This design was run with a modified .lib file in place of the original IHP SG13G2 PDK's. Gate delays, capacitances and power were changed (see the excerpt below), so these are not the results of the original IHP SG13G2. The PDK's .lef, .gds and wire RC files are unchanged.

File: src/rtl/paddle_ctrl.sv
// Paddle centre-row generator for one side of the Pong field.
// Tracks the ball in auto mode or follows debounced buttons in manual mode, moving once per divided tick.
module paddle_ctrl #(
  parameter int unsigned TICK_BITS   = 17,
  parameter int unsigned DEB_CYCLES  = 250000,
  parameter int unsigned PAD_HALF    = 20,
  parameter int unsigned Y_MAX       = 479,
  parameter int unsigned INIT_Y      = 240,
  parameter int unsigned AI_DEADBAND = 4,
  parameter int unsigned ACCEL_TICKS = 8
) (
  input  logic       clk,
  input  logic       reset,
  input  logic       btn_up,
  input  logic       btn_down,
  input  logic       auto_mode,
  input  logic [9:0] ball_y_pos,
  output logic [9:0] paddle_pos,
  output logic       move_tick,
  output logic       paddle_moving
);

  localparam int unsigned POS_W  = 10;
  localparam int unsigned EXT_W  = 11;
  localparam int unsigned DEB_W  = (DEB_CYCLES > 1) ? $clog2(DEB_CYCLES) : 1;
  localparam int unsigned HOLD_W = (ACCEL_TICKS > 0) ? $clog2(ACCEL_TICKS + 1) : 1;

  localparam logic [EXT_W-1:0]  POS_LO   = EXT_W'(PAD_HALF);
  localparam logic [EXT_W-1:0]  POS_HI   = EXT_W'(Y_MAX - PAD_HALF);
  localparam logic [EXT_W-1:0]  DEADBAND = EXT_W'(AI_DEADBAND);
  localparam logic [EXT_W-1:0]  STEP_1   = EXT_W'(1);
  localparam logic [EXT_W-1:0]  STEP_2   = EXT_W'(2);
  localparam logic [HOLD_W-1:0] HOLD_SAT = HOLD_W'(ACCEL_TICKS);
  localparam logic [DEB_W-1:0]  DEB_LAST = DEB_W'(DEB_CYCLES - 1);

  typedef enum logic {MANUAL = 1'b0, AUTO = 1'b1} state_t;

  // Index 0 = up, 1 = down.
  logic [1:0]            btn_raw;
  logic [1:0][1:0]       btn_sync;
  logic [1:0]            deb_lvl;
  logic [1:0][DEB_W-1:0] deb_cnt;
  logic [1:0]            auto_sync;
  logic [TICK_BITS-1:0]  tick_cnt;
  logic                  tick_c;

  state_t            state, state_nxt;
  logic [POS_W-1:0]  pos_nxt;
  logic [HOLD_W-1:0] hold, hold_nxt, hold_eff;
  logic              last_up, last_up_nxt;
  logic              moving_nxt;
  logic [EXT_W-1:0]  pos_ext, ball_ext, step, target, clamped;

  assign btn_raw = {btn_down, btn_up};
  assign tick_c  = &tick_cnt;

  // Synchronizers, debouncers and the free-running move-tick divider.
  always_ff @(posedge clk) begin
    if (reset) begin
      btn_sync  <= '0;
      auto_sync <= '0;
      deb_lvl   <= '0;
      deb_cnt   <= '0;
      tick_cnt  <= '0;
    end else begin
      auto_sync <= {auto_sync[0], auto_mode};
      tick_cnt  <= tick_cnt + TICK_BITS'(1);
      for (int i = 0; i < 2; i++) begin
        btn_sync[i] <= {btn_sync[i][0], btn_raw[i]};
        if (btn_sync[i][1] == deb_lvl[i]) begin
          deb_cnt[i] <= '0;
        end else if (deb_cnt[i] == DEB_LAST) begin
          deb_lvl[i] <= btn_sync[i][1];
          deb_cnt[i] <= '0;
        end else begin
          deb_cnt[i] <= deb_cnt[i] + DEB_W'(1);
        end
      end
    end
  end

  // Mode, position and hold-counter registers.
  always_ff @(posedge clk) begin
    if (reset) begin
      state         <= MANUAL;
      paddle_pos    <= POS_W'(INIT_Y);
      hold          <= '0;
      last_up       <= 1'b0;
      move_tick     <= 1'b0;
      paddle_moving <= 1'b0;
    end else begin
      state         <= state_nxt;
      paddle_pos    <= pos_nxt;
      hold          <= hold_nxt;
      last_up       <= last_up_nxt;
      move_tick     <= tick_c;
      paddle_moving <= moving_nxt;
    end
  end

  // Next mode and position; everything only changes on a tick.
  always_comb begin
    state_nxt   = state;
    pos_nxt     = paddle_pos;
    hold_nxt    = hold;
    last_up_nxt = last_up;
    moving_nxt  = paddle_moving;
    hold_eff    = hold;
    step        = STEP_1;
    pos_ext     = EXT_W'(paddle_pos);
    ball_ext    = EXT_W'(ball_y_pos);
    target      = pos_ext;
    clamped     = pos_ext;

    if (tick_c) begin
      state_nxt = auto_sync[1] ? AUTO : MANUAL;
      if (state_nxt != state) hold_eff = '0;

      if (state_nxt == AUTO) begin
        if (ball_ext > pos_ext + DEADBAND) begin
          target = pos_ext + STEP_1;
        end else if (ball_ext + DEADBAND < pos_ext) begin
          target = pos_ext - STEP_1;
        end
        hold_nxt = hold_eff;
      end else if (deb_lvl[0] ^ deb_lvl[1]) begin
        if (deb_lvl[0] != last_up) hold_eff = '0;
        step = (hold_eff < HOLD_SAT) ? STEP_1 : STEP_2;
        if (deb_lvl[0]) begin
          target = (pos_ext < step) ? '0 : pos_ext - step;
        end else begin
          target = pos_ext + step;
        end
        hold_nxt    = (hold_eff < HOLD_SAT) ? hold_eff + HOLD_W'(1) : hold_eff;
        last_up_nxt = deb_lvl[0];
      end else begin
        hold_nxt = '0;
      end

      if (target < POS_LO) begin
        clamped = POS_LO;
      end else if (target > POS_HI) begin
        clamped = POS_HI;
      end else begin
        clamped = target;
      end

      pos_nxt    = POS_W'(clamped);
      moving_nxt = (pos_nxt != paddle_pos);
    end
  end

endmodule

File: config.mk
export PLATFORM = ihp-sg13g2
export DESIGN_NAME = paddle_ctrl
export DESIGN_NICKNAME = d
export VERILOG_FILES = /design/src/rtl/paddle_ctrl.sv
export SDC_FILE = /design/constraint.sdc
export NUM_CORES = 1
export LEC_CHECK = 0
export BUFFER_PORTS_ARGS = -buffer_cell sg13g2_buf_2
export CORE_MARGIN = 35
export CORE_UTILIZATION = 40
export CTS_BUF_LIST = sg13g2_buf_4
export CTS_CLUSTER_DIAMETER = 200
export DETAILED_ROUTE_END_ITERATION = 7
export HOLD_SLACK_MARGIN = 0.03
export LIB_FILES = /design/modified/sg13g2_stdcell_typ_1p20V_25C.lib
export PLACE_DENSITY = 0.53
export SLEW_MARGIN = 20
export SYNTH_ARGS = -nofsm -noshare
export SYNTH_HDL_FRONTEND = slang
export SYNTH_SLANG_ARGS = --single-unit
File: constraint.sdc
create_clock -name clk -period 1.8 [get_ports clk]
set_input_delay 0.18 -clock clk [delete_from_list [all_inputs] [get_ports clk]]
set_output_delay 0.18 -clock clk [all_outputs]
set_load 0.01 [all_outputs]
File: ihp-sg13g2_excerpts/config.mk
# Excerpt of ihp-sg13g2/config.mk
# The design's config.mk overrides what is set with ?=.
export DONT_USE_CELLS += \
sg13g2_lgcp_1 \
sg13g2_sighold \
sg13g2_slgcp_1 \
sg13g2_dfrbp_2
export CORE_MARGIN ?= 17.5
export PLACE_DENSITY ?= 0.65
export MIN_ROUTING_LAYER    ?= Metal2
export MAX_ROUTING_LAYER    ?= Metal5
File: ihp-sg13g2_excerpts/tech.lef
# Excerpt of ihp-sg13g2/lef/sg13g2_tech.lef
LAYER Metal1
  TYPE ROUTING ;
  DIRECTION HORIZONTAL ;
  PITCH 0.42 ;
  WIDTH 0.16 ;
END Metal1
LAYER Metal2
  TYPE ROUTING ;
  DIRECTION VERTICAL ;
  PITCH 0.48 ;
  WIDTH 0.20 ;
END Metal2
LAYER Metal3
  TYPE ROUTING ;
  DIRECTION HORIZONTAL ;
  PITCH 0.42 ;
  WIDTH 0.20 ;
END Metal3
LAYER Metal4
  TYPE ROUTING ;
  DIRECTION VERTICAL ;
  PITCH 0.48 ;
  WIDTH 0.20 ;
END Metal4
LAYER Metal5
  TYPE ROUTING ;
  DIRECTION HORIZONTAL ;
  PITCH 0.42 ;
  WIDTH 0.20 ;
END Metal5
# Excerpt of ihp-sg13g2/lef/sg13g2_stdcell.lef
SITE CoreSite
  CLASS CORE ;
  SIZE 0.48 BY 3.78 ;
END CoreSite
File: ihp-sg13g2_excerpts/setRC.tcl
# Excerpt of ihp-sg13g2/setRC.tcl
# Resistance in kohm and capacitance in pF, per um of wire. Final timing uses extracted values instead.
set_layer_rc -layer Metal2 -resistance 2.53519E-03 -capacitance 1.69121E-04
set_layer_rc -layer Metal3 -resistance 1.54329E-03 -capacitance 1.82832E-04
set_layer_rc -layer Metal4 -resistance 6.31424E-04 -capacitance 1.66454E-04
set_layer_rc -layer Metal5 -resistance 6.84051E-04 -capacitance 8.57431E-05
set_wire_rc -signal -resistance 2.07259E-03 -capacitance 1.73072E-04
set_wire_rc -clock -resistance 2.48603E-03 -capacitance 1.44812E-04
File: ihp-sg13g2_excerpts/modified/cells.lib
/* Modified .lib (not the original IHP SG13G2 values) */
/* An excerpt, not the whole library; the values are the modified ones that the flow read. It holds,
   for a selection of cell families, the type with the most instances after synthesis of the first
   run. Some cells of the worst setup path after synthesis of the first run are included. Delay
   tables are given for some arcs of that path, cut to the rows and columns near its slews and
   loads. Where several tables fit an arc's edges, the slowest sets its delay; tables that set no
   delay on this path are left out. Further tables are examples, with their first few index points
   only. Everything else is left out. */
/* /design/modified/sg13g2_stdcell_typ_1p20V_25C.lib (modified) */
library (sg13g2_stdcell_typ_1p20V_25C) {
  delay_model : table_lookup;
  capacitive_load_unit (1,pf);
  leakage_power_unit : "1pW";
  time_unit : "1ns";
  voltage_unit : "1V";
  nom_voltage : 1.2;
  power_lut_template (POWER_7x7ds1) {
    variable_1 : input_transition_time;
    variable_2 : total_output_net_capacitance;
  }
  lu_table_template (TIMING_DELAY_7x7ds1) {
    variable_1 : input_net_transition;
    variable_2 : total_output_net_capacitance;
  }
  power_lut_template (passive_POWER_7x1ds1) {
    variable_1 : input_transition_time;
  }
  cell (sg13g2_a21oi_1) {
    area : 9.072;
    cell_leakage_power : 114.477;
    pin (Y) {
      direction : "output";
      function : "!((A1*A2)+B1)";
      timing () {
        related_pin : "A2";
        timing_sense : negative_unate;
        timing_type : combinational;
        cell_fall (TIMING_DELAY_7x7ds1) {
          index_1 ("0.0186, 0.0966, 0.174");
          index_2 ("0.001, 0.0234");
          values ( \
            "0.0327948, 0.103682", \
            "0.0543939, 0.131687", \
            "0.0685919, 0.155942" \
          );
        }
      }
    }
    pin (A1) {
      direction : "input";
      capacitance : 0.00415921;
    }
    pin (A2) {
      direction : "input";
      capacitance : 0.0042083;
    }
    pin (B1) {
      direction : "input";
      capacitance : 0.00397204;
    }
  }
  cell (sg13g2_and2_1) {
    area : 9.072;
    cell_leakage_power : 214.672;
    pin (X) {
      direction : "output";
      function : "(A*B)";
    }
    pin (A) {
      direction : "input";
      capacitance : 0.00315277;
    }
    pin (B) {
      direction : "input";
      capacitance : 0.00314479;
    }
  }
  cell (sg13g2_and4_1) {
    area : 14.5152;
    pin (X) {
      direction : "output";
      function : "(A*B*C*D)";
      timing () {
        related_pin : "C";
        timing_sense : positive_unate;
        timing_type : combinational;
        cell_rise (TIMING_DELAY_7x7ds1) {
          index_1 ("0.0186, 0.0966");
          index_2 ("0.001, 0.0234");
          values ( \
            "0.0922604, 0.148847", \
            "0.11151, 0.168293" \
          );
        }
      }
    }
    pin (A) {
      direction : "input";
      capacitance : 0.00293851;
    }
    pin (B) {
      direction : "input";
      capacitance : 0.00309478;
    }
    pin (C) {
      direction : "input";
      capacitance : 0.00308908;
    }
    pin (D) {
      direction : "input";
      capacitance : 0.00309895;
    }
  }
  cell (sg13g2_buf_1) {
    area : 7.2576;
    cell_leakage_power : 107.007;
    pin (X) {
      direction : "output";
      function : "A";
    }
    pin (A) {
      direction : "input";
      capacitance : 0.00244446;
    }
  }
  cell (sg13g2_buf_16) {
    area : 45.36;
    pin (X) {
      direction : "output";
      function : "A";
      timing () {
        related_pin : "A";
        timing_sense : positive_unate;
        timing_type : combinational;
        cell_rise (TIMING_DELAY_7x7ds1) {
          index_1 ("0.0186, 0.0966, 0.174");
          index_2 ("0.001, 0.3744, 0.624");
          values ( \
            "0.0425369, 0.0987559, 0.132242", \
            "0.0711436, 0.12827, 0.161685", \
            "0.0896998, 0.148358, 0.181626" \
          );
        }
      }
    }
    pin (A) {
      direction : "input";
      capacitance : 0.0184139;
    }
  }
  cell (sg13g2_dfrbpq_1) {
    area : 48.9888;
    cell_leakage_power : 673.881;
    pin (Q) {
      direction : "output";
      function : "IQ";
      timing () {
        related_pin : "CLK";
        timing_sense : non_unate;
        timing_type : rising_edge;
        cell_rise (TIMING_DELAY_7x7ds1) {
          index_1 ("0.0186, 0.0966");
          index_2 ("0.0234, 0.039");
          values ( \
            "0.212694, 0.254277", \
            "0.249314, 0.291009" \
          );
        }
      }
    }
    pin (CLK) {
      direction : "input";
      capacitance : 0.00282507;
      internal_power () {
        rise_power (passive_POWER_7x1ds1) {
          index_1 ("0.0186, 0.0966, 0.174");
          values ( \
            "0.0162388, 0.0156709, 0.0157097" \
          );
        }
      }
    }
    pin (D) {
      direction : "input";
      capacitance : 0.00144801;
    }
    pin (RESET_B) {
      direction : "input";
      capacitance : 0.00518839;
    }
    ff (IQ,IQN) {
      clear : "RESET_B'";
      clocked_on : "CLK";
      next_state : "D";
    }
  }
  cell (sg13g2_inv_1) {
    area : 5.4432;
    cell_leakage_power : 88.8345;
    pin (Y) {
      direction : "output";
      function : "!(A)";
      timing () {
        related_pin : "A";
        timing_sense : negative_unate;
        timing_type : combinational;
        cell_rise (TIMING_DELAY_7x7ds1) {
          index_1 ("0.0186, 0.0966");
          index_2 ("0.001, 0.0234, 0.039");
          values ( \
            "0.0115162, 0.0475423, 0.0717567", \
            "0.0223067, 0.0713322, 0.0965115" \
          );
        }
      }
    }
    pin (A) {
      direction : "input";
      capacitance : 0.0030395;
    }
  }
  cell (sg13g2_mux2_1) {
    area : 18.144;
    cell_leakage_power : 408.923;
    pin (X) {
      direction : "output";
      function : "(!S*A0)+(S*A1)";
      timing () {
        related_pin : "A0";
        timing_sense : positive_unate;
        timing_type : combinational;
        cell_rise (TIMING_DELAY_7x7ds1) {
          index_1 ("0.0186, 0.0966, 0.174");
          index_2 ("0.001, 0.0234");
          values ( \
            "0.0637652, 0.120764", \
            "0.0924288, 0.149696", \
            "0.111934, 0.169922" \
          );
        }
      }
    }
    pin (A0) {
      direction : "input";
      capacitance : 0.00364252;
    }
    pin (A1) {
      direction : "input";
      capacitance : 0.00377884;
    }
    pin (S) {
      direction : "input";
      capacitance : 0.00661591;
    }
  }
  cell (sg13g2_nand2_1) {
    area : 7.2576;
    cell_leakage_power : 95.8698;
    pin (Y) {
      direction : "output";
      function : "!(A*B)";
    }
    pin (A) {
      direction : "input";
      capacitance : 0.00334768;
    }
    pin (B) {
      direction : "input";
      capacitance : 0.00345462;
    }
  }
  cell (sg13g2_nand4_1) {
    area : 10.8864;
    pin (Y) {
      direction : "output";
      function : "!(A*B*C*D)";
      timing () {
        related_pin : "D";
        timing_sense : negative_unate;
        timing_type : combinational;
        cell_fall (TIMING_DELAY_7x7ds1) {
          index_1 ("0.0186, 0.0966");
          index_2 ("0.001, 0.0234");
          values ( \
            "0.045626, 0.14349", \
            "0.0598367, 0.159492" \
          );
        }
      }
    }
    pin (A) {
      direction : "input";
      capacitance : 0.00333039;
    }
    pin (B) {
      direction : "input";
      capacitance : 0.00349199;
    }
    pin (C) {
      direction : "input";
      capacitance : 0.00351372;
    }
    pin (D) {
      direction : "input";
      capacitance : 0.00347923;
    }
  }
  cell (sg13g2_nor2_1) {
    area : 7.2576;
    cell_leakage_power : 136.824;
    pin (Y) {
      direction : "output";
      function : "!(A+B)";
      internal_power () {
        related_pin : "B";
        rise_power (POWER_7x7ds1) {
          index_1 ("0.0186, 0.0966, 0.174");
          index_2 ("0.001, 0.0234, 0.039");
          values ( \
            "0.00343525, 0.00407778, 0.00408163", \
            "0.00330696, 0.00368824, 0.00374286", \
            "0.00354394, 0.00365422, 0.0036835" \
          );
        }
      }
    }
    pin (A) {
      direction : "input";
      capacitance : 0.00386166;
    }
    pin (B) {
      direction : "input";
      capacitance : 0.00370721;
    }
  }
  cell (sg13g2_nor4_2) {
    area : 21.7728;
    pin (Y) {
      direction : "output";
      function : "!(A+B+C+D)";
      timing () {
        related_pin : "B";
        timing_sense : negative_unate;
        timing_type : combinational;
        cell_rise (TIMING_DELAY_7x7ds1) {
          index_1 ("0.0186, 0.0966, 0.174");
          index_2 ("0.001, 0.0468");
          values ( \
            "0.0638412, 0.228725", \
            "0.0790632, 0.244745", \
            "0.0889704, 0.257485" \
          );
        }
      }
    }
    pin (A) {
      direction : "input";
      capacitance : 0.00731378;
    }
    pin (B) {
      direction : "input";
      capacitance : 0.00726079;
    }
    pin (C) {
      direction : "input";
      capacitance : 0.00720352;
    }
    pin (D) {
      direction : "input";
      capacitance : 0.00702814;
    }
  }
  cell (sg13g2_o21ai_1) {
    area : 9.072;
    cell_leakage_power : 186.161;
    pin (Y) {
      direction : "output";
      function : "!((A1+A2)*B1)";
      timing () {
        related_pin : "A1";
        timing_sense : negative_unate;
        timing_type : combinational;
        cell_fall (TIMING_DELAY_7x7ds1) {
          index_1 ("0.0186, 0.0966, 0.174");
          index_2 ("0.001, 0.0234");
          values ( \
            "0.0329033, 0.100383", \
            "0.0519807, 0.125354", \
            "0.0638191, 0.146472" \
          );
        }
      }
    }
    pin (A1) {
      direction : "input";
      capacitance : 0.00337155;
    }
    pin (A2) {
      direction : "input";
      capacitance : 0.0033406;
    }
    pin (B1) {
      direction : "input";
      capacitance : 0.00320963;
    }
  }
  cell (sg13g2_or2_1) {
    area : 9.072;
    cell_leakage_power : 143.619;
    pin (X) {
      direction : "output";
      function : "(A+B)";
      timing () {
        related_pin : "A";
        timing_sense : positive_unate;
        timing_type : combinational;
        cell_rise (TIMING_DELAY_7x7ds1) {
          index_1 ("0.0186, 0.0966");
          index_2 ("0.001, 0.0234");
          values ( \
            "0.043966, 0.095426", \
            "0.0729537, 0.124822" \
          );
        }
      }
    }
    pin (A) {
      direction : "input";
      capacitance : 0.00357969;
    }
    pin (B) {
      direction : "input";
      capacitance : 0.00333082;
    }
  }
  cell (sg13g2_tiehi) {
    area : 7.2576;
    cell_leakage_power : 65.6147;
    pin (L_HI) {
      direction : "output";
      function : "1";
    }
  }
  cell (sg13g2_xnor2_1) {
    area : 14.5152;
    cell_leakage_power : 181.133;
    pin (Y) {
      direction : "output";
      function : "!(A^B)";
      timing () {
        related_pin : "B";
        timing_sense : positive_unate;
        timing_type : combinational;
        when : "A";
        cell_fall (TIMING_DELAY_7x7ds1) {
          index_1 ("0.0186, 0.0966");
          index_2 ("0.001, 0.0234");
          values ( \
            "0.0467609, 0.106074", \
            "0.0675727, 0.128454" \
          );
        }
      }
      internal_power () {
        related_pin : "B";
        rise_power (POWER_7x7ds1) {
          index_1 ("0.0186, 0.0966");
          index_2 ("0.001, 0.0234");
          values ( \
            "0.0120911, 0.0120408", \
            "0.0115786, 0.0118182" \
          );
        }
      }
    }
    pin (A) {
      direction : "input";
      capacitance : 0.00781429;
    }
    pin (B) {
      direction : "input";
      capacitance : 0.00707275;
    }
  }
}
Results with the modified .lib:
The excerpt's cells in the synthesized netlist of the first run
- cells by type (library cell ; number ; area (sq um)):
    nor2_1 ; 101 ; 733.0
    dfrbpq_1 ; 78 ; 3821.1
    nand2_1 ; 60 ; 435.5
    xnor2_1 ; 51 ; 740.3
    a21oi_1 ; 46 ; 417.3
    o21ai_1 ; 42 ; 381.0
    inv_1 ; 35 ; 190.5
    buf_1 ; 27 ; 196.0
    and2_1 ; 16 ; 145.2
    nand4_1 ; 13 ; 141.5
    and4_1 ; 11 ; 159.7
    nor4_2 ; 7 ; 152.4
    or2_1 ; 7 ; 63.5
    mux2_1 ; 4 ; 72.6
    buf_16 ; 2 ; 90.7
    tiehi ; 1 ; 7.3
    other types (23) ; 225 ; 2599.5
    all cells ; 726 ; 10347.0

Cell delays on the worst setup path before layout of the first run
OpenSTA, ideal clock, no wires.
- kind: register -> register
- launch clock arrival: 0.0000 ns
- arcs (library cell ; timing arc ; transitions ; input slew (ns) ; fanout ; load (pF) ; cell delay (ns) ; arrival at the output (ns)):
    dfrbpq_1 ; CLK to Q ; rise to rise ; 0.0000 ; 2 ; 0.0287 ; 0.2181 ; 0.2181
    buf_16 ; A to X ; rise to rise ; 0.1195 ; 9 ; 0.0360 ; 0.0820 ; 0.3002
    and4_1 ; D to X ; rise to rise ; 0.0210 ; 1 ; 0.0094 ; 0.1167 ; 0.4169
    buf_8 ; A to X ; rise to rise ; 0.0440 ; 4 ; 0.0187 ; 0.0571 ; 0.4740
    nand4_1 ; D to Y ; rise to fall ; 0.0183 ; 1 ; 0.0081 ; 0.0766 ; 0.5506
    a21oi_2 ; A1 to Y ; fall to rise ; 0.0702 ; 2 ; 0.0110 ; 0.0674 ; 0.6180
    nor2_1 ; A to Y ; rise to fall ; 0.0599 ; 2 ; 0.0083 ; 0.0355 ; 0.6535
    a221oi_1 ; A1 to Y ; fall to rise ; 0.0262 ; 1 ; 0.0042 ; 0.1034 ; 0.7570
    buf_4 ; A to X ; rise to rise ; 0.0920 ; 9 ; 0.0368 ; 0.1062 ; 0.8632
    o21ai_1 ; A1 to Y ; rise to fall ; 0.0420 ; 2 ; 0.0070 ; 0.0572 ; 0.9204
    a21o_2 ; B1 to X ; fall to fall ; 0.0443 ; 4 ; 0.0150 ; 0.1130 ; 1.0333
    a22oi_1 ; B1 to Y ; fall to rise ; 0.0364 ; 3 ; 0.0121 ; 0.0978 ; 1.1311
    a21oi_1 ; A2 to Y ; rise to fall ; 0.1060 ; 2 ; 0.0109 ; 0.0907 ; 1.2218
    xnor2_1 ; B to Y ; fall to fall ; 0.0668 ; 1 ; 0.0073 ; 0.0765 ; 1.2983
    nor4_2 ; B to Y ; fall to rise ; 0.0440 ; 1 ; 0.0031 ; 0.0765 ; 1.3748
    and4_1 ; C to X ; rise to rise ; 0.0542 ; 1 ; 0.0043 ; 0.1093 ; 1.4841
    a21oi_1 ; A2 to Y ; rise to fall ; 0.0299 ; 1 ; 0.0015 ; 0.0374 ; 1.5215
- data arrival time: 1.5215 ns
- data required time: 1.6844 ns
- slack: 0.1629 ns

Results with the modified .lib:
==> flow_summary_export.csv, run 1 <==
group,metric,value,unit
critical_path,rr_endpoint,"paddle_moving",
detailed_routing,drc,0,
clock_network,clock_latency,220,ps
sta,timing.final.ws_setup,77.2,ps
clock_network,htreeDepth,4,
layout,drive_gt1_share,11.0,%
layout,final_common_cell,"nor2_1",
synthesis,yosysWarnings,1,
power_and_ir_drop,power_density,377,mW/mm²
power_and_ir_drop,p_sw_share,11.7,%
run,cap_violations,0,
critical_path,end_kind,"flop",
sta,whs,72.1,ps
clock_network,cts_made_buffers,17,
synthesis,synth_ff_type,"dfrbpq_1",
global_routing,grt_pass1_wl,32900,µm
global_routing,grt_max_degree,17,
sta,fmax,580,MHz
layout,design_area,0.0116,mm²
power_and_ir_drop,p_sw,510,µW
layout,antenna_cells,0,
floorplan,core-area,0.0248,mm²
power_and_ir_drop,peakVddDrop,5.85,mV
floorplan,nWellTaps,0,
critical_path,cp-start-kind,"flop",
hold_path,hold_class,"in -> reg",
detailed_routing,vias_per_cell,6.01,
global_routing,antenna_found_initial,0,
layout,final_cell_mix,"100 x nor2_1, 78 x tiehi, 73 x dfrbpq_1",
sta,hold_viol,0,
sta,clock_skew,8.58,ps
detailed_routing,ant_nets,0,
sta,setup-tns-final,0,ps
floorplan,start_util,41.6,%
placement,hpwl,16500,µm
clock_network,cts.sinks,78,
sta,period_needed,1720,ps
outcome,violations,"fanout limit",
synthesis,syn_inst,726,
placement,post_dp_cell_area,0.0111,mm²
detailed_routing,drt-initial-drc-count,374,
detailed_routing,drt_pass1_iterations,5,
power_and_ir_drop,power_frac_comb,4.4,%
placement,place_congestion,0.482,
sta,drv_fanout,1,
layout,syn_to_final_growth,11.7,%
sta,final_max_slew_viol_count,0,
power_and_ir_drop,power,4360,µW
sta,final-setup-viol-count,0,
power_and_ir_drop,power.share.sequential,79.3,%
critical_path,ff2ff_path_depth,18,
clock_network,clk_path_buf_depth,2,
clock_network,cts_tree,"done",
critical_path,worstSetupPathType,"reg -> reg",
floorplan,die_w,231,µm
synthesis,yosys_register_bits,78,
critical_path,reg2reg_slack,80,ps
global_routing,gr-usage-all-layers,5.07,%
placement,port-buffer-count,25,
floorplan,die_area,0.0533,mm²
clock_network,root_buffer,"buf_4",
synthesis,ys_seq_area_share,36.9,%
synthesis,syn_area,0.0103,mm²
hold_path,worstHoldEndpoint,"auto_sync[0]",
critical_path,r2r-start,"paddle_pos[3]",
global_routing,overflow,0,
detailed_routing,wirelength,20500,µm
detailed_routing,wl_per_cell,23.2,µm
sta,maxSlewHeadroom,89.5,%
global_routing,grt_pass1_vias,5253,
hold_path,hold_depth,2,
critical_path,required,1910,ps
floorplan,io-pin-count,27,
synthesis,ys_types,39,
power_and_ir_drop,clock_power_share,16.3,%
hold_path,hp-start,"auto_mode",
floorplan,die_y,231,µm
clock_network,cts.hold.buffers_added,0,
floorplan,num_rows,41,
critical_path,cp.arrival,1830,ps
power_and_ir_drop,p_leak,0.978,µW
detailed_routing,route.vias.total,5301,
placement,place_ws,-46.9,ps
outcome,status,"finished, violations left",
power_and_ir_drop,p_int,3850,µW
layout,fin_nets,897,
sta,finalCritPeriodShare,95.7,%
synthesis,syn_area_per_cell,14.3,µm²
sta,worstMarginPinSlew,264,ps
clock_network,clk_pin_slew,30,ps
critical_path,cp_max_fo,6,
## synth_stat cells (2+ instances only)
master	number	share of area (%)
nor3_1	22	1.9
and4_1	11	1.5
nor3_2	3	0.47
and2_1	16	1.4
buf_2	11	0.96
a21oi_2	4	0.56
nor2b_1	17	1.5
nor2_1	101	7.1
inv_1	35	1.8
nand3_1	35	3.1
a21o_1	8	0.98
nor4_1	14	1.5
nand3b_1	6	0.74
xor2_1	19	2.7
nand2_1	60	4.2
or4_1	5	0.70
a21o_2	2	0.28
and3_1	10	1.2
o21ai_1	42	3.7
nand4_1	13	1.4
dfrbpq_1	78	37
and3_2	2	0.25
buf_8	7	1.6
or3_1	4	0.49
buf_1	27	1.9
or2_1	7	0.61
nor4_2	7	1.5
nand2b_1	16	1.4
mux2_1	4	0.70
a22oi_1	14	1.5
a221oi_1	13	1.8
buf_4	7	0.98
nor2_2	4	0.42
buf_16	2	0.88
a21oi_1	46	4.0
xnor2_1	51	7.2
## routing by layer
layer	GRT usage [%]	vias up	routed length (µm)
Metal4	0.0396	0	835
Metal3	7.61	138	8290
Metal2	13.2	2391	11300
Metal1	-	2772	-
Metal5	0	-	0
## area by class of cell
class / instances / area [µm²]
fill: 1581 / 13300
multi-input combinational: 556 / 5700
sequential: 78 / 3830
timing repair buffer: 114 / 1000
tie: 79 / 573
clock buffer: 17 / 247
inverter: 36 / 198
clock inverter: 2 / 10.9
## timing repair
action                     in CTS  in global routing
gates resized for setup         3                 22
setup buffers                   2                 11
pin swaps                       1                 15
setup endpoints to repair       4                  9
## cells by family after synthesis
logic type | after synthesis | share of synthesized area (%)
AND/OR/NAND/NOR | 353 | 31.4
AO/OA/AOI/OAI | 129 | 12.8
buffers and inverters | 90 | 8.22
flip-flops | 78 | 36.9
XOR/XNOR | 70 | 9.82
multiplexers | 4 | 0.701
other | 2 | 0.140
## critical path, stage by stage (launching register included)
cell and delay (ps):
dfrbpq_2 210, nand4_1 30, buf_4 80, buf_8 60
nor2_1 40, a22oi_1 60, nand3b_1 80, a221oi_1 200
buf_8 100, buf_1 60, nor2_1 40, a22oi_1 120
a22oi_1 70, buf_2 80, a21oi_2 70, xnor2_1 60
nor4_2 80, and4_1 120, a21oi_1 40
## flip-flops by register name, indices dropped and copies added (netlist names)
signal	count
hold	4
paddle_pos	9
deb_cnt	36
auto_sync	2
state	1
last_up	1
deb_lvl	2
btn_sync	4
paddle_moving	1
move_tick	1
tick_cnt	17
## through the flow
stage | std cells | utilization (%)
floorplan | 803 | -
global route | 882 | 46.5
global placement | 850 | 44.6
detailed placement | 850 | 44.6
finish | 882 | 46.5
CTS | 871 | 45.8
## how the worst max path moves through the flow
stage	from	endpoint	slack, ps
3_5_place_dp	paddle_pos[3]	paddle_moving	-50
3_3_place_gp	paddle_pos[3]	paddle_moving	-20
2_1_floorplan	paddle_pos[5]	paddle_moving	160
4_1_cts	paddle_pos[2]	paddle_moving	8
6_report	paddle_pos[3]	paddle_moving	80
5_1_grt	paddle_pos[3]	paddle_moving	-8
## power groups by stage
stage                     logic, µW  registers, µW  clock network [µW]
final                           193           3460                 712
after global routing            215           3450                 814
after CTS                       182           3450                 752
after detailed placement        180           3490                   0
after global placement          178           3490                   0
after floorplan                 149           3490                   0
No activity file was read; power rests on OpenSTA's default activity.
==> inputs of run 2 (changes only) <==
--- a/config.mk
+++ b/config.mk
@@ -5,6 +5,7 @@
 export SDC_FILE = /design/constraint.sdc
 export NUM_CORES = 1
 export LEC_CHECK = 0
+export ABC_AREA = 1
 export BUFFER_PORTS_ARGS = -buffer_cell sg13g2_buf_2
 export CORE_MARGIN = 35
 export CORE_UTILIZATION = 40
@@ -13,7 +14,7 @@
 export DETAILED_ROUTE_END_ITERATION = 7
 export HOLD_SLACK_MARGIN = 0.03
 export LIB_FILES = /design/modified/sg13g2_stdcell_typ_1p20V_25C.lib
-export PLACE_DENSITY = 0.53
+export PLACE_DENSITY = 0.54
 export SLEW_MARGIN = 20
 export SYNTH_ARGS = -nofsm -noshare
 export SYNTH_HDL_FRONTEND = slang
Results with the modified .lib:
==> run 2 against run 1 <==
Effect of this change: the flow still finishes with violations (fanout limit); die area fell by 3.8%; routed wire length down 16%; critical path depth grew 11; fmax is 9.3% higher; clock power is 2% higher; synthesized area fell by 5.4%; non-clock buffer count fell by 58; first-iteration DRC count shrank 43%; setup slack improved by 150 ps; hold slack got worse by 1.2 ps.
==> flow_summary_export.csv, run 2 <==
group,metric,value,unit
outcome,status,"finished, violations left",
outcome,violations,"fanout limit",
synthesis,synth_largest_area_cell,"dfrbpq_1",
floorplan,start_util,41.5,%
run,cap_violations,0,
layout,antenna_cells,0,
clock_network,htreeDepth,4,
critical_path,max_stage_delay,240,ps
synthesis,synth_ff_type,"dfrbpq_1",
layout,regMostFlops,"deb_cnt",
detailed_routing,drt-initial-drc-count,214,
layout,drive_gt1_share,11.5,%
clock_network,cts.sinks,78,
synthesis,synthSimpleGateAreaFrac,36.2,%
layout,reg_top3,"deb_cnt: 36 flops, tick_cnt: 17 flops, paddle_pos: 9 flops",
synthesis,yosys_register_bits,78,
synthesis,syn_area_per_cell,11.9,µm²
layout,syn_to_final_growth,9.80,%
synthesis,synth_comb_area_leader,"simple AND/OR/NAND/NOR gates",
sta,final_max_slew_viol_count,0,
clock_network,cts.hold.buffers_added,0,
synthesis,yosysWarnings,1,
placement,place_congestion,0.473,
global_routing,grt_max_degree,17,
synthesis,syn_area,0.00979,mm²
placement,hpwl,14000,µm
sta,timing.final.ws_setup,224,ps
detailed_routing,drt_pass1_iterations,4,
sta,drv_fanout,1,
critical_path,end_kind,"flop",
floorplan,die_area,0.0513,mm²
detailed_routing,dr_wl_metal4,621,µm
floorplan,core-area,0.0236,mm²
detailed_routing,wirelength,17200,µm
synthesis,syn_inst,824,
synthesis,synth_top_area_share,39.0,%
clock_network,root_buffer,"buf_4",
detailed_routing,ant_nets,0,
power_and_ir_drop,peakVddDrop,4.33,mV
sta,hold_viol,0,
detailed_routing,vias_per_cell,5.14,
layout,final_cell_mix,"173 x inv_1, 171 x nand2_1, 80 x o21ai_1, 80 x nand3_1",
critical_path,required,1910,ps
clock_network,postCtsSetupRepairBufs,0,
clock_network,cts_made_buffers,17,
sta,rsz0062_at_grt,"false",
layout,largest_register_ffs,36,
sta,maxSlewHeadroom,91.5,%
sta,worstMarginPinSlew,213,ps
layout,fin_nets,966,
sta,clock_skew,8.88,ps
detailed_routing,route.vias.total,4886,
synthesis,synthMuxAreaShare,0.185,%
detailed_routing,metal2_length,8880,µm
detailed_routing,wl_per_cell,18.1,µm
critical_path,cp.arrival,1690,ps
clock_network,clk_pin_slew,40,ps
global_routing,grt_pass1_vias,4879,
critical_path,cp_max_fo,8,
hold_path,hold_class,"in -> reg",
clock_network,clock_latency,220,ps
critical_path,cp_common_cell,"nand2_1",
floorplan,num_rows,40,
critical_path,cp-start-kind,"flop",
critical_path,worstSetupPathType,"reg -> reg",
global_routing,overflow,0,
floorplan,die_y,226,µm
global_routing,grt_pass1_wl,28200,µm
sta,period_needed,1580,ps
global_routing,antenna_found_initial,0,
clock_network,clk_path_buf_depth,2,
power_and_ir_drop,p_leak,0.943,µW
sta,setup-tns-final,0,ps
detailed_routing,metal3_length,7720,µm
synthesis,synth_compound_area_share,9.39,%
synthesis,ys_seq_area_share,39.0,%
global_routing,gr-usage-all-layers,4.58,%
floorplan,nWellTaps,0,
synthesis,yosys.area_share.xor_xnor,0.889,%
synthesis,ys_types,31,
placement,port-buffer-count,25,
sta,final-setup-viol-count,0,
clock_network,cts_resized,0,
synthesis,netlist_top_cells_area,"dfrbpq_1 39%, nand2_1 13%, inv_1 9.5%, nand3_1 7.4%, o21ai_1 7.4%",
synthesis,synth_commonest_cells,"171 x inv_1, 171 x nand2_1, 80 x nand3_1, 80 x o21ai_1, 78 x dfrbpq_1",
detailed_routing,drc,0,
critical_path,crit_slowest_cell,"dfrbpq_1",
sta,fmax,634,MHz
sta,finalCritPeriodShare,87.6,%
power_and_ir_drop,power,4320,µW
floorplan,die_w,226,µm
layout,final_common_cell,"inv_1",
floorplan,io-pin-count,27,
power_and_ir_drop,power_density,402,mW/mm²
placement,place_ws,183,ps
clock_network,cts_tree,"done",
-- run 2: final timing paths --
check           startpoint       endpoint  slack (ps)  depth (start not counted)
max reg2reg  paddle_pos[3]  paddle_moving         220                         29
max          paddle_pos[3]  paddle_moving         220                         29
min                 btn_up    btn_sync[0]          70                          2
min reg2reg    btn_sync[2]    btn_sync[3]         220                          1
-- run 2: through the flow --
step / hold WS (ps) / std cells / util, % / instance area (µm²)
after floorplan: 214 / 901 / - / 10400
after global placement: 216 / 932 / 44.5 / 10500
after detailed placement: 218 / 932 / 44.5 / 10500
after CTS: 49.7 / 951 / 45.6 / 10800
after global routing: 36.4 / 951 / 45.6 / 10800
final: 70.8 / 951 / 45.6 / 10800
-- run 2: final cells by class --
| type | instances | area, µm² |
|---|---|---|
| clock buffer | 17 | 247 |
| clock inverter | 2 | 10.9 |
| fill | 1535 | 12800 |
| inverter | 189 | 1080 |
| multi-input combinational | 530 | 4570 |
| sequential | 78 | 3820 |
| tie | 79 | 573 |
| timing repair buffer | 56 | 454 |
-- run 2: logic make-up after synthesis --
group / Yosys count
mux: 1
xor+xnor: 6
flops: 78
compound gates: 97
simple gates: 426
other cells: 2
buf+inv: 214
-- run 2: routing by layer --
metal	vias to the layer above	GRT usage (%)	share of wire [%]
Metal5	-	0	0
Metal4	0	0	3.6
Metal3	85	7.63	45
Metal2	2061	11.0	52
Metal1	2740	-	-
-- run 2: critical path: cells and delay by family, from the launching register on --
kind | cells | cell delay [ps]
AND/OR/NAND/NOR | 22 | 850
buffers and inverters | 6 | 320
flip-flops | 1 | 240
AO/OA/AOI/OAI | 1 | 80
-- run 2: power breakdown --
group,total (µW),internal [µW],switching (µW)
clock,729,327,401
sequential,3450,3450,4.43
combinational,142,46.8,95.2
total,4320,3820,501
==> inputs of run 3 (changes only) <==
--- a/config.mk
+++ b/config.mk
@@ -5,16 +5,16 @@
 export SDC_FILE = /design/constraint.sdc
 export NUM_CORES = 1
 export LEC_CHECK = 0
-export ABC_AREA = 1
-export BUFFER_PORTS_ARGS = -buffer_cell sg13g2_buf_2
+export ABC_CLOCK_PERIOD_IN_PS = 1800
 export CORE_MARGIN = 35
 export CORE_UTILIZATION = 40
 export CTS_BUF_LIST = sg13g2_buf_4
 export CTS_CLUSTER_DIAMETER = 200
 export DETAILED_ROUTE_END_ITERATION = 7
+export DONT_BUFFER_PORTS = 1
 export HOLD_SLACK_MARGIN = 0.03
 export LIB_FILES = /design/modified/sg13g2_stdcell_typ_1p20V_25C.lib
-export PLACE_DENSITY = 0.54
+export PLACE_DENSITY = 0.52
 export SLEW_MARGIN = 20
 export SYNTH_ARGS = -nofsm -noshare
 export SYNTH_HDL_FRONTEND = slang
Results with the modified .lib:
==> run 3 against run 2 <==
Effect of this change: the flow still finishes with violations (fanout limit); setup slack worse by 140 ps; final cell count down 8.5%; power up 0.84%; sequential share of layout area down 2.0 points; count of clock-buffer cells in the layout unchanged; combinational power up 15%; critical endpoint unchanged; largest cell class unchanged.
==> flow_summary_export.csv, run 3 (synthesis results as in run 1) <==
group,metric,value,unit
critical_path,ff2ff_path_depth,16,
sta,setup-tns-final,0,ps
floorplan,core-area,0.0248,mm²
layout,multi_input_area,0.00568,mm²
placement,place_ws,-54.9,ps
clock_network,cts.sinks,78,
power_and_ir_drop,power_frac_comb,3.8,%
outcome,violations,"fanout limit",
hold_path,hp-start,"reset",
power_and_ir_drop,p_sw,515,µW
detailed_routing,dr_wl_metal4,724,µm
floorplan,nWellTaps,0,
power_and_ir_drop,p_sw_share,11.8,%
global_routing,grt_pass1_wl,32200,µm
layout,fin_nets,885,
power_and_ir_drop,power.share.sequential,79.3,%
critical_path,cp.arrival,1830,ps
critical_path,rr_endpoint,"paddle_moving",
placement,place_congestion,0.489,
sta,maxSlewHeadroom,90.3,%
sta,drv_fanout,1,
sta,finalCritPeriodShare,95.3,%
sta,final-setup-viol-count,0,
clock_network,cts_tree,"done",
sta,hold_viol,0,
floorplan,io-pin-count,27,
layout,largest_register_ffs,36,
layout,reg_top3,"deb_cnt: 36 flops, tick_cnt: 17 flops, paddle_pos: 9 flops",
detailed_routing,wirelength,20400,µm
critical_path,end_kind,"flop",
critical_path,reg2reg_slack,80,ps
sta,period_needed,1720,ps
detailed_routing,vias_per_cell,5.98,
sta,worstMarginPinSlew,242,ps
floorplan,num_rows,41,
critical_path,cp_max_fo,7,
detailed_routing,drc,0,
floorplan,die_area,0.0533,mm²
layout,final_cell_mix,"100 x nor2_1, 79 x buf_1, 78 x tiehi",
critical_path,r2r-start,"paddle_pos[2]",
sta,fmax,583,MHz
hold_path,hold_depth,1,
clock_network,cts_made_buffers,17,
clock_network,clk_pin_slew,30,ps
layout,regArea,0.00383,mm²
outcome,status,"finished, violations left",
sta,clock_skew,9.45,ps
power_and_ir_drop,clock_power_share,16.9,%
layout,syn_to_final_growth,10.4,%
detailed_routing,drt_pass1_iterations,4,
layout,drive_gt1_share,7.70,%
power_and_ir_drop,p_leak,0.986,µW
floorplan,die_y,231,µm
global_routing,antenna_found_initial,0,
global_routing,grt_max_degree,36,
detailed_routing,wl_per_cell,23.4,µm
layout,fillers,1585,
detailed_routing,metal2_length,10700,µm
critical_path,worstSetupPathType,"reg -> reg",
detailed_routing,route.vias.total,5199,
critical_path,cp-start-kind,"flop",
placement,hpwl,15800,µm
clock_network,root_buffer,"buf_4",
sta,timing.final.ws_setup,84.6,ps
global_routing,grt_pass1_vias,5147,
layout,final_common_cell,"nor2_1",
placement,dpl.cell_count,834,
clock_network,clk_path_buf_depth,2,
clock_network,htreeDepth,4,
sta,final_max_slew_viol_count,0,
detailed_routing,metal3_length,8920,µm
floorplan,die_w,231,µm
layout,fin_cells,870,
placement,port-buffer-count,0,
clock_network,clock_latency,230,ps
run,cap_violations,0,
power_and_ir_drop,p_int,3840,µW
global_routing,gr-usage-all-layers,5.06,%
floorplan,start_util,41.6,%
global_routing,overflow,0,
layout,antenna_cells,0,
power_and_ir_drop,peakVddDrop,4.19,mV
hold_path,hold_class,"in -> reg",
critical_path,required,1920,ps
detailed_routing,drt-initial-drc-count,263,
layout,regMostFlops,"deb_cnt",
detailed_routing,ant_nets,0,
power_and_ir_drop,power_density,382,mW/mm²
hold_path,worstHoldEndpoint,"btn_sync[2]",
[run 3: cell count changes in the layout (fill, tap and decap cells not counted), moves of 37 or more]
cell / change
a21oi_1: +37
nand2_1: -112
nand3_1: -45
buf_1: +49
o21ai_1: -38
xnor2_1: +45
inv_1: -136
[run 3: metal layers]
layer,vias up,part of all wire (%),global-route usage [%]
Metal1,2748,-,-
Metal2,2332,53,12.5
Metal3,114,44,8.04
Metal4,5,3.5,0.190
Metal5,-,0.059,0
[run 3: stage by stage]
step / utilization, % / hold WS (ps) / total power [µW] / cell area, µm²
2_1_floorplan: - / 214 / 3640 / 10900
3_3_place_gp: 43.9 / 217 / 3630 / 10900
3_5_place_dp: 43.9 / 218 / 3640 / 10900
4_1_cts: 45.4 / 34.9 / 4390 / 11300
5_1_grt: 46.0 / 32.7 / 4480 / 11400
6_report: 46.0 / 11.3 / 4360 / 11400
[run 3: worst max-delay path by stage]
stage	startpoint	to	slack (ps)	cells after the start
4_1_cts	paddle_pos[2]	paddle_moving	5	16
3_5_place_dp	paddle_pos[2]	paddle_moving	-50	16
6_report	paddle_pos[2]	paddle_moving	80	16
2_1_floorplan	paddle_pos[5]	paddle_moving	160	16
3_3_place_gp	paddle_pos[2]	paddle_moving	-50	16
5_1_grt	paddle_pos[2]	paddle_pos[1]	-10	17
[run 3: power by group through the flow]
stage	Clock, µW	Combinational (µW)	Sequential (µW)
2_1_floorplan	0	149	3490
3_3_place_gp	0	146	3490
3_5_place_dp	0	147	3490
4_1_cts	783	158	3450
5_1_grt	845	182	3450
6_report	738	164	3460
[run 3: repair_timing]
| action | 4_1_cts | 5_1_grt |
|---|---|---|
| setup endpoints to repair | 4 | 6 |
| pin swaps | 1 | 16 |
| gates resized for setup | 3 | 18 |
| hold buffers | 6 | 0 |
| endpoints found under the hold margin | 8 | 0 |
| setup buffers | 1 | 10 |
[run 3: worst max-delay path, stage by stage, from the launching register on]
cell and delay (ps):
dfrbpq_2 210, buf_1 60, nand4_1 50, buf_4 70
buf_1 80, a22oi_1 60, nand3b_1 70, a221oi_1 170
buf_8 100, nor3_2 30, and4_1 60, or4_1 200
or2_1 120, a22oi_1 120, nand2b_1 60, and4_1 100
a21oi_1 40
[run 3: cell type report]
class / instances / area share [%]
Clock buffer: 17 / 2.16
Clock inverter: 2 / 0.0953
Inverter: 36 / 1.73
Multi-Input combinational cell: 556 / 49.8
Sequential cell: 78 / 33.5
Tie cell: 79 / 5.02
Timing Repair Buffer: 102 / 7.67
